[config.mk]
export PLATFORM = ihp-sg13g2
export DESIGN_NAME = pipe_scoreboard_flat
export DESIGN_NICKNAME = d
export VERILOG_FILES = /design/src/rtl/pipe_scoreboard_if.sv /design/src/rtl/pipe_scoreboard.sv /design/src/flat_wrapper.sv
export SDC_FILE = /design/constraint.sdc
export NUM_CORES = 1
export LEC_CHECK = 0
export BUFFER_PORTS_ARGS = -buffer_cell sg13g2_buf_2
export CORE_MARGIN = 20
export CORE_UTILIZATION = 30
export CTS_CLUSTER_DIAMETER = 100
export DETAILED_ROUTE_END_ITERATION = 10
export PLACE_DENSITY = 0.44
export REMOVE_ABC_BUFFERS = 1
export SLEW_MARGIN = 15
export SYNTH_ARGS = -nofsm -noshare
export SYNTH_HDL_FRONTEND = slang
export SYNTH_SLANG_ARGS = --single-unit
[constraint.sdc]
create_clock -name clk -period 3.7 [get_ports clk]
set_input_delay 0.74 -clock clk [delete_from_list [all_inputs] [get_ports clk]]
set_output_delay 0.74 -clock clk [all_outputs]
set_load 0.05 [all_outputs]
[src/rtl/pipe_scoreboard_if.sv]
// Decode/write-back side signals of the register scoreboard.
// master = core pipeline driving issue/check/retire, slave = the scoreboard itself.
interface pipe_scoreboard_if #(
   parameter int unsigned NREG  = 32,
   parameter int unsigned NSPEC = 6,
   parameter int unsigned NREAD = 2,
   parameter int unsigned AW    = $clog2(NREG)
);
   logic                  issue_valid;
   logic [AW-1:0]         issue_rd;
   logic [NSPEC-1:0]      issue_spec;
   logic                  issue_ready;
   logic [NREAD*AW-1:0]   chk_rs;
   logic [NREAD-1:0]      chk_allow;
   logic [NSPEC-1:0]      chk_spec;
   logic                  spec_allow;
   logic                  wb_valid;
   logic [AW-1:0]         wb_rd;
   logic [NSPEC-1:0]      wb_spec;
   logic                  flush;
   logic                  busy;
   logic                  err;

   modport master (
      output issue_valid, issue_rd, issue_spec, chk_rs, chk_spec,
             wb_valid, wb_rd, wb_spec, flush,
      input  issue_ready, chk_allow, spec_allow, busy, err
   );

   modport slave (
      input  issue_valid, issue_rd, issue_spec, chk_rs, chk_spec,
             wb_valid, wb_rd, wb_spec, flush,
      output issue_ready, chk_allow, spec_allow, busy, err
   );
endinterface

[src/rtl/pipe_scoreboard.sv]
// Register scoreboard with a saturating in-flight write counter per GPR and special register.
// Decode stalls on nonzero source counters; write-back decrements; underflow sets a sticky err.
module pipe_scoreboard #(
   parameter int unsigned NREG  = 32,
   parameter int unsigned NSPEC = 6,
   parameter int unsigned CNT_W = 2,
   parameter int unsigned NREAD = 2,
   parameter int unsigned AW    = $clog2(NREG)
) (
   input logic               clk,
   input logic               reset,
   pipe_scoreboard_if.slave  sb
);

   localparam logic [CNT_W-1:0] CntMax = '1;

   // GPR 0 is hard-wired zero, so it has no counter.
   logic [CNT_W-1:0] gpr_cnt_q  [1:NREG-1];
   logic [CNT_W-1:0] gpr_cnt_d  [1:NREG-1];
   logic [CNT_W-1:0] spec_cnt_q [NSPEC];
   logic [CNT_W-1:0] spec_cnt_d [NSPEC];
   logic             err_q, err_d;

   logic [NREG-1:0]  gpr_zero, gpr_full;
   logic [NSPEC-1:0] spec_zero, spec_full;
   logic [AW-1:0]    issue_rd_c, wb_rd_c;
   logic             issue_ready;
   logic             issue_acc, wb_acc;

   function automatic logic [AW-1:0] clamp_idx(input logic [AW-1:0] idx);
      return (32'(idx) < NREG) ? idx : '0;
   endfunction

   always_comb begin
      gpr_zero = '1;
      gpr_full = '0;
      for (int i = 1; i < NREG; i++) begin
         gpr_zero[i] = (gpr_cnt_q[i] == '0);
         gpr_full[i] = (gpr_cnt_q[i] == CntMax);
      end
      for (int s = 0; s < NSPEC; s++) begin
         spec_zero[s] = (spec_cnt_q[s] == '0);
         spec_full[s] = (spec_cnt_q[s] == CntMax);
      end
   end

   // All status outputs look at registered counters only; nothing is bypassed.
   always_comb begin
      issue_rd_c  = clamp_idx(sb.issue_rd);
      wb_rd_c     = clamp_idx(sb.wb_rd);
      issue_ready = ~(gpr_full[issue_rd_c] | (|(sb.issue_spec & spec_full)));
      issue_acc   = sb.issue_valid & issue_ready & ~sb.flush;
      wb_acc      = sb.wb_valid & ~sb.flush;
   end

   always_comb begin
      sb.issue_ready = issue_ready;
      for (int p = 0; p < NREAD; p++) begin
         sb.chk_allow[p] = gpr_zero[clamp_idx(sb.chk_rs[p*AW +: AW])];
      end
      sb.spec_allow = ~|(sb.chk_spec & ~spec_zero);
      sb.busy       = ~(&gpr_zero) | ~(&spec_zero);
      sb.err        = err_q;
   end

   always_comb begin
      logic inc, dec;
      err_d = err_q;
      for (int i = 1; i < NREG; i++) begin
         gpr_cnt_d[i] = gpr_cnt_q[i];
         inc = issue_acc && (issue_rd_c == AW'(i));
         dec = wb_acc && (wb_rd_c == AW'(i));
         if (inc && !dec) begin
            gpr_cnt_d[i] = gpr_cnt_q[i] + CNT_W'(1);
         end else if (dec && !inc) begin
            if (gpr_cnt_q[i] == '0) err_d = 1'b1;
            else                    gpr_cnt_d[i] = gpr_cnt_q[i] - CNT_W'(1);
         end
         if (sb.flush) gpr_cnt_d[i] = '0;
      end
      for (int s = 0; s < NSPEC; s++) begin
         spec_cnt_d[s] = spec_cnt_q[s];
         inc = issue_acc && sb.issue_spec[s];
         dec = wb_acc && sb.wb_spec[s];
         if (inc && !dec) begin
            spec_cnt_d[s] = spec_cnt_q[s] + CNT_W'(1);
         end else if (dec && !inc) begin
            if (spec_cnt_q[s] == '0) err_d = 1'b1;
            else                     spec_cnt_d[s] = spec_cnt_q[s] - CNT_W'(1);
         end
         if (sb.flush) spec_cnt_d[s] = '0;
      end
   end

   always_ff @(posedge clk) begin
      if (reset) begin
         for (int i = 1; i < NREG; i++) gpr_cnt_q[i] <= '0;
         for (int s = 0; s < NSPEC; s++) spec_cnt_q[s] <= '0;
         err_q <= 1'b0;
      end else begin
         for (int i = 1; i < NREG; i++) gpr_cnt_q[i] <= gpr_cnt_d[i];
         for (int s = 0; s < NSPEC; s++) spec_cnt_q[s] <= spec_cnt_d[s];
         err_q <= err_d;
      end
   end

endmodule

[src/flat_wrapper.sv]
// flat-port wrapper written by rule: the top's interface ports become plain ports
module pipe_scoreboard_flat 
#(
   parameter int unsigned NREG  = 32,
   parameter int unsigned NSPEC = 6,
   parameter int unsigned CNT_W = 2,
   parameter int unsigned NREAD = 2,
   parameter int unsigned AW    = $clog2(NREG)
)
  (clk, reset, sb_issue_valid, sb_issue_rd, sb_issue_spec, sb_chk_rs, sb_chk_spec, sb_wb_valid, sb_wb_rd, sb_wb_spec, sb_flush, sb_issue_ready, sb_chk_allow, sb_spec_allow, sb_busy, sb_err);
  pipe_scoreboard_if #(.NREG(NREG), .NSPEC(NSPEC), .NREAD(NREAD), .AW(AW)) sb_i ();
  input logic clk;
  input logic reset;
  input wire logic [$bits(sb_i.issue_valid)-1:0] sb_issue_valid;
  input wire logic [$bits(sb_i.issue_rd)-1:0] sb_issue_rd;
  input wire logic [$bits(sb_i.issue_spec)-1:0] sb_issue_spec;
  input wire logic [$bits(sb_i.chk_rs)-1:0] sb_chk_rs;
  input wire logic [$bits(sb_i.chk_spec)-1:0] sb_chk_spec;
  input wire logic [$bits(sb_i.wb_valid)-1:0] sb_wb_valid;
  input wire logic [$bits(sb_i.wb_rd)-1:0] sb_wb_rd;
  input wire logic [$bits(sb_i.wb_spec)-1:0] sb_wb_spec;
  input wire logic [$bits(sb_i.flush)-1:0] sb_flush;
  output wire logic [$bits(sb_i.issue_ready)-1:0] sb_issue_ready;
  output wire logic [$bits(sb_i.chk_allow)-1:0] sb_chk_allow;
  output wire logic [$bits(sb_i.spec_allow)-1:0] sb_spec_allow;
  output wire logic [$bits(sb_i.busy)-1:0] sb_busy;
  output wire logic [$bits(sb_i.err)-1:0] sb_err;
  assign sb_i.issue_valid = sb_issue_valid;
  assign sb_i.issue_rd = sb_issue_rd;
  assign sb_i.issue_spec = sb_issue_spec;
  assign sb_i.chk_rs = sb_chk_rs;
  assign sb_i.chk_spec = sb_chk_spec;
  assign sb_i.wb_valid = sb_wb_valid;
  assign sb_i.wb_rd = sb_wb_rd;
  assign sb_i.wb_spec = sb_wb_spec;
  assign sb_i.flush = sb_flush;
  assign sb_issue_ready = sb_i.issue_ready;
  assign sb_chk_allow = sb_i.chk_allow;
  assign sb_spec_allow = sb_i.spec_allow;
  assign sb_busy = sb_i.busy;
  assign sb_err = sb_i.err;
  pipe_scoreboard #(.NREG(NREG), .NSPEC(NSPEC), .CNT_W(CNT_W), .NREAD(NREAD), .AW(AW)) u_core (.clk(clk), .reset(reset), .sb(sb_i));
endmodule
## Word-level counts from Yosys, hierarchy flattened

Memory sizes are Yosys's and may differ from the RTL's.
Cells that the tools add are included.

- Add/subtract/negate cells: 74
- Multiplexer cells: 305
- Equality and inequality tests: 99
- Reductions and logical operators: 264
- Order comparisons: 3
- Bitwise operators: 49

Operator list:

| operator | count |
|---|---|
| $mux 2 | 185 |
| $eq 5x5->1 const B | 32 |
| $logic_and 1x1->1 | 148 |
| $mux 1 | 117 |
| $eq 5x4->1 const B | 16 |
| $logic_not 1->1 | 75 |
| $add 2x1->2 const B | 37 |
| $eq 2x2->1 const B | 37 |
| $logic_not 2->1 | 37 |
| $sub 2x1->2 const B | 37 |
| $eq 5x3->1 const B | 8 |
| $or 1x1->1 | 39 |
| $reduce_and 31->1 | 1 |
| $eq 5x2->1 const B | 4 |
| $lt 5x6->1 const B | 3 |
| $bmux 1 s5 | 3 |
| $and 6x6->6 | 2 |
| $reduce_or 6->1 | 2 |
| $eq 5x1->1 const B | 2 |
| $not 6->6 | 1 |
| $reduce_and 6->1 | 1 |
| $not 1->1 | 4 |
| $and 1x1->1 | 3 |

- Output and inout port bits: 6
- Memories kept: 2
- Word-level logic and storage cells: 797
- Input port bits: 43
- RAM bits: 74
- Register bits after elaboration: 1

Memories:

| memory | words | bits a word | rd ports | clocked after Yosys merged registers in | write ports | line | RTL |
|---|---|---|---|---|---|---|---|
| u_core.gpr_cnt_q | 31 | 2 | 31 | 0 | 31 | pipe_scoreboard.sv:18 | `logic [CNT_W-1:0] gpr_cnt_q [1:NREG-1];` |
| u_core.spec_cnt_q | 6 | 2 | 6 | 0 | 6 | pipe_scoreboard.sv:20 | `logic [CNT_W-1:0] spec_cnt_q [NSPEC];` |

## Logic depth before layout (Yosys ltp)

An unclocked memory read counts as a cell.

- Word-level depth: 121
- Gate-level depth with buffers: 13

## Worst setup path before layout

Ideal clock, no wire load.

- Path kind: input to output
- Start: in sb_issue_rd[1]
- End: out sb_issue_ready
- Cell stages on the path: 9
- Data arrival time: 1.990 ns
- Data required time: 2.960 ns
- Setup slack: 0.970 ns
- Path through: buf_8 -> and2_1 -> buf_8 -> nand4_1 -> nand4_1 -> nor4_2 -> buf_8 -> a21oi_1 -> nor2_1

- Cells in the longest elaborated chain, start to end: 4

Ends and longest elaborated chain:

| what | line | RTL |
|---|---|---|
| start: declaration | flat_wrapper.sv:15 | `input wire logic [$bits(sb_i.issue_rd)-1:0] sb_issue_rd;` |
| $bmux 1 s5 | pipe_scoreboard.sv:51 | `issue_ready = ~(gpr_full[issue_rd_c] \| (\|(sb.issue_spec & spec_full)));` |
| $mux 1 (not written as such) | pipe_scoreboard.sv:51 |  |
| $or 1x1->1 | pipe_scoreboard.sv:51 |  |
| $not 1->1 | pipe_scoreboard.sv:51 |  |
| end: declaration | flat_wrapper.sv:23 | `output wire logic [$bits(sb_i.issue_ready)-1:0] sb_issue_ready;` |

No other way between the ends. The select of a mux whose other input is x is not followed.

## Worst setup path after layout

- Start: in sb_issue_rd[0]
- End: out sb_issue_ready

The elaborated chain is that of the path after synthesis.

==> impl_metrics.csv <==
group,metric,value,unit
status,outcome,"complete, but fails checks",
status,violations,"max-fanout violations",
critical_path,path_class,"input port to output port",
timing,rsz0062_at_grt,"no",
drt,drtIter0Drc,305,
power,p_seq_share,49.8,%
drt,avgViaCountPerCell,6.683,
final_layout,fill_cells,2486,
placement,place_congestion,0.5374,
timing,fmax,335.3,MHz
power,p_leak,1.538,uW
die,initial_core_util,31.11,%
synthesis,synth.avg_cell_area,13.48,um2
power,power_density,173.1,nW/um2
clock_tree,cts_hold_buffers,0,
power,max-vdd-ir-drop,3432,uV
global_routing,grt_max_degree,17,
critical_path,crit_arrival,2.24,ns
die,die_w,235.4,um
timing,finalSetupTns,0,ns
die,rows,50,
timing,hold_viol_final,0,
synthesis,synthFlopType,"dfrbpq_1",
critical_path,cp_common_cell,"buf_1",
die,ioPinCount,49,
final_layout,multi_input_area,6906,um2
power,p_int,1816,uW
critical_path,crit_path_max_incr_delay,0.25,ns
critical_path,end_kind,"output port",
critical_path,worstReg2RegEnd,"u_core.sb.err$_SDFF_PP0_",
critical_path,crit_fanout,8,
critical_path,worst_ep_required_time,2.96,ns
power,p_sw_share,17.95,%
power,power_frac_comb,7.5,%
critical_path,rrSetupSlack,1.48,ns
clock_tree,cts-resized-gates,0,
clock_tree,clk_pin_slew_worst_paths,0.03,ns
global_routing,grt.overflow.total,0,
min_path,worst_hold_path_type,"flip-flop to flip-flop",
power,pwr-share-clk,42.6,%
timing,relSlewSlack,79.81,%
die,die_area,55430,um2
synthesis,synthDistinctLibCells,38,
min_path,hp-start,"u_core.gpr_cnt_q[1][9]$_SDFFE_PP0P_",
job,drv_cap,0,
global_routing,grt_antenna_before_repair,0,
drt,wl_per_cell,32.51,um
timing,setup_viol,0,
drt,firstDrtPassIters,4,
clock_tree,cts.path.max_buffers,2,
synthesis,synth-seq-area-share,32.07,%
clock_tree,clock_latency,0.31,ns
timing,drv_fanout,1,
drt,wl,31.44,mm
timing,max_slew.worst_pin.slew,0.5061,ns
clock_tree,numCtsBuffers,17,
synthesis,syn_area,11460,um2
critical_path,cp_slowest_cell,"nor2b_2",
power,design_power_total,2216,uW
timing,drv_slew,0,
timing,holdWs,0.3421,ns
global_routing,grt_pass1_vias,6540,
final_layout,final_nets,1007,
global_routing,grt_usage,7.612,%
critical_path,path_buf_inv,5,
global_routing,grt_first_pass_wirelength,46.49,mm
clock_tree,cts_setup_buffers,0,
synthesis,yosys_warnings,3,
critical_path,r2r-start,"u_core.gpr_cnt_q[1][28]$_SDFFE_PP0P_",
final_layout,drive_above_1_share,8.273,%
min_path,hold_end,"u_core.gpr_cnt_q[1][9]$_SDFFE_PP0P_",
timing,period_minus_slack,2.982,ns
critical_path,path_cells,"buf_2 > buf_1 > nor2b_2 > buf_1 > nand3_1 > nand4_1 > a21oi_2 > buf_1 > a21oi_1 > nor2_1 > buf_2",
drt,drc,0,
clock_tree,root_buffer,"buf_8",
critical_path,crit_path_start_kind,"input port",
clock_tree,numClockSinks,75,
final_layout,register_area,3674,um2
synthesis,postSynthCellCount,850,
die,die_y,235.4,um
placement,io_buffers,48,
timing,min_period_over_period,80.59,%
die,tapCellCount,0,
clock_tree,cts_tree,"done",
min_path,hold_depth,2,
power,p_sw,397.7,uW
final_layout,area_growth,11.70,%
critical_path,path_delay_family,"buffers and inverters",
critical_path,reg2regPathDepth,10,
drt,vias,6462,
final_layout,num_antenna_cells,0,
drt,drtAntennaViolNets,0,
timing,fin_skew,0.01755,ns
die,core,36830,um2
clock_tree,cts-htree-levels,4,
placement,hpwl,26.13,mm
synthesis,ys_ff_latch,75,
==> layout by cell type, fill, tap and decap left out, drive strengths merged, types with 12 or more instances in the layout <==
| cell type | netlist | final |
|---|---|---|
| a21o | 21 | 21 |
| a21oi | 71 | 71 |
| a22oi | 19 | 19 |
| and2 | 34 | 34 |
| and3 | 13 | 13 |
| buf | 65 | 103 |
| dfrbpq | 75 | 75 |
| inv | 34 | 39 |
| mux4 | 19 | 19 |
| nand2 | 55 | 55 |
| nand2b | 40 | 40 |
| nand3 | 35 | 35 |
| nand4 | 47 | 47 |
| nor2 | 102 | 102 |
| nor2b | 15 | 15 |
| nor3 | 51 | 51 |
| nor4 | 12 | 12 |
| o21ai | 95 | 95 |
| or2 | 15 | 15 |
| tiehi | 1 | 75 |
==> cell families after synthesis <==
kind of cell,Yosys count,share of synthesized area (%)
AND/OR/NAND/NOR,438,34.93
AO/OA/AOI/OAI,210,17.87
buffers and inverters,99,7.601
flip-flops,75,32.07
multiplexers,23,6.952
XOR/XNOR,4,0.5068
other,1,0.06335
==> per-layer routing <==
layer	global-route usage [%]	wire length, um	vias up
Metal2	17.65	15480	3016
Metal4	0.2137	1157	0
Metal3	13.06	14810	189
Metal1	-	-	3257
Metal5	0	0	-
==> worst register-to-register path, stage by stage (launching register included) <==
cell and delay [ns]:
dfrbpq_1 0.21, nand2_1 0.06, mux4_1 0.24, nor2_1 0.09
nor3_2 0.22, buf_1 0.25, nand4_1 0.28, a22oi_1 0.20
nand4_1 0.23, nor4_2 0.21, a21oi_1 0.10
==> flip-flops by register name, summed over array words and instances, names as in the netlist <==
| signal | cells |
|---|---|
| u_core.gpr_cnt_q | 62 |
| u_core.sb.err | 1 |
| u_core.spec_cnt_q | 12 |
==> final cells by class <==
type | instances | area share [%]
Tie cell | 75 | 4.253
Clock buffer | 17 | 5.855
Inverter | 34 | 1.446
Clock inverter | 5 | 0.2126
Timing Repair Buffer | 86 | 5.571
Multi-Input combinational cell | 675 | 53.96
Sequential cell | 75 | 28.71
==> power by group through the flow <==
| stage | logic [uW] | clock network (uW) | registers (uW) |
|---|---|---|---|
| after CTS | 166 | 968 | 1100 |
| after global placement | 167 | 0 | 1110 |
| after floorplan | 90.4 | 0 | 1110 |
| after detailed placement | 165 | 0 | 1110 |
| final | 167 | 945 | 1100 |
| after global routing | 182 | 1010 | 1100 |
==> cell usage after synthesis, types with 2 or more instances <==
cell type / number / area (um2)
and4_1: 9 / 130.6
buf_2: 10 / 90.72
buf_8: 7 / 165.1
o21ai_1: 95 / 861.8
nor4_2: 2 / 43.55
or2_1: 15 / 136.1
and2_1: 34 / 308.4
inv_1: 34 / 185.1
a21oi_1: 69 / 626.0
nor2b_1: 11 / 99.79
nor2_1: 100 / 725.8
and3_1: 13 / 165.1
nor4_1: 10 / 108.9
xor2_1: 2 / 29.03
nor2b_2: 4 / 50.80
nand3_1: 35 / 317.5
nor3_2: 3 / 48.99
nand3b_1: 4 / 50.80
nand4_1: 47 / 511.7
a22oi_1: 19 / 206.1
nor3_1: 48 / 435.5
a21o_1: 21 / 266.7
xnor2_1: 2 / 29.03
buf_4: 6 / 87.09
mux4_1: 19 / 723.9
nand2_1: 54 / 391.9
or4_1: 3 / 43.55
nand2b_1: 40 / 362.9
nor2_2: 2 / 21.77
a21oi_2: 2 / 29.03
mux2_1: 4 / 72.58
or3_1: 3 / 38.10
buf_1: 41 / 297.6
a221oi_1: 4 / 58.06
dfrbpq_1: 75 / 3674
==> metrics by stage <==
step           setup WS, ns  area (um2)  util [%]  cells
6_report             0.7180       12800     34.75    967
5_1_grt              0.6132       12800     34.75    967
4_1_cts              0.7398       12800     34.75    967
3_5_place_dp         0.5517       12020     32.64    945
3_3_place_gp         0.5733       12020     32.64    945
2_1_floorplan        0.8572       11310         -    859
==> how the worst max path moves through the flow <==
stage / start / end / slack (ns) / cells after the start
detailed placement: sb_issue_rd[0] / u_core.sb.err$_SDFF_PP0_ / 0.55 / 13
finish: sb_issue_rd[0] / sb_issue_ready / 0.72 / 11
global route: sb_issue_rd[0] / sb_issue_ready / 0.61 / 11
CTS: sb_issue_rd[0] / sb_issue_ready / 0.74 / 11
global placement: sb_issue_rd[0] / u_core.sb.err$_SDFF_PP0_ / 0.57 / 13
floorplan: sb_issue_rd[0] / sb_issue_ready / 0.86 / 6
Note: power is estimated with default switching activity, not from simulation.
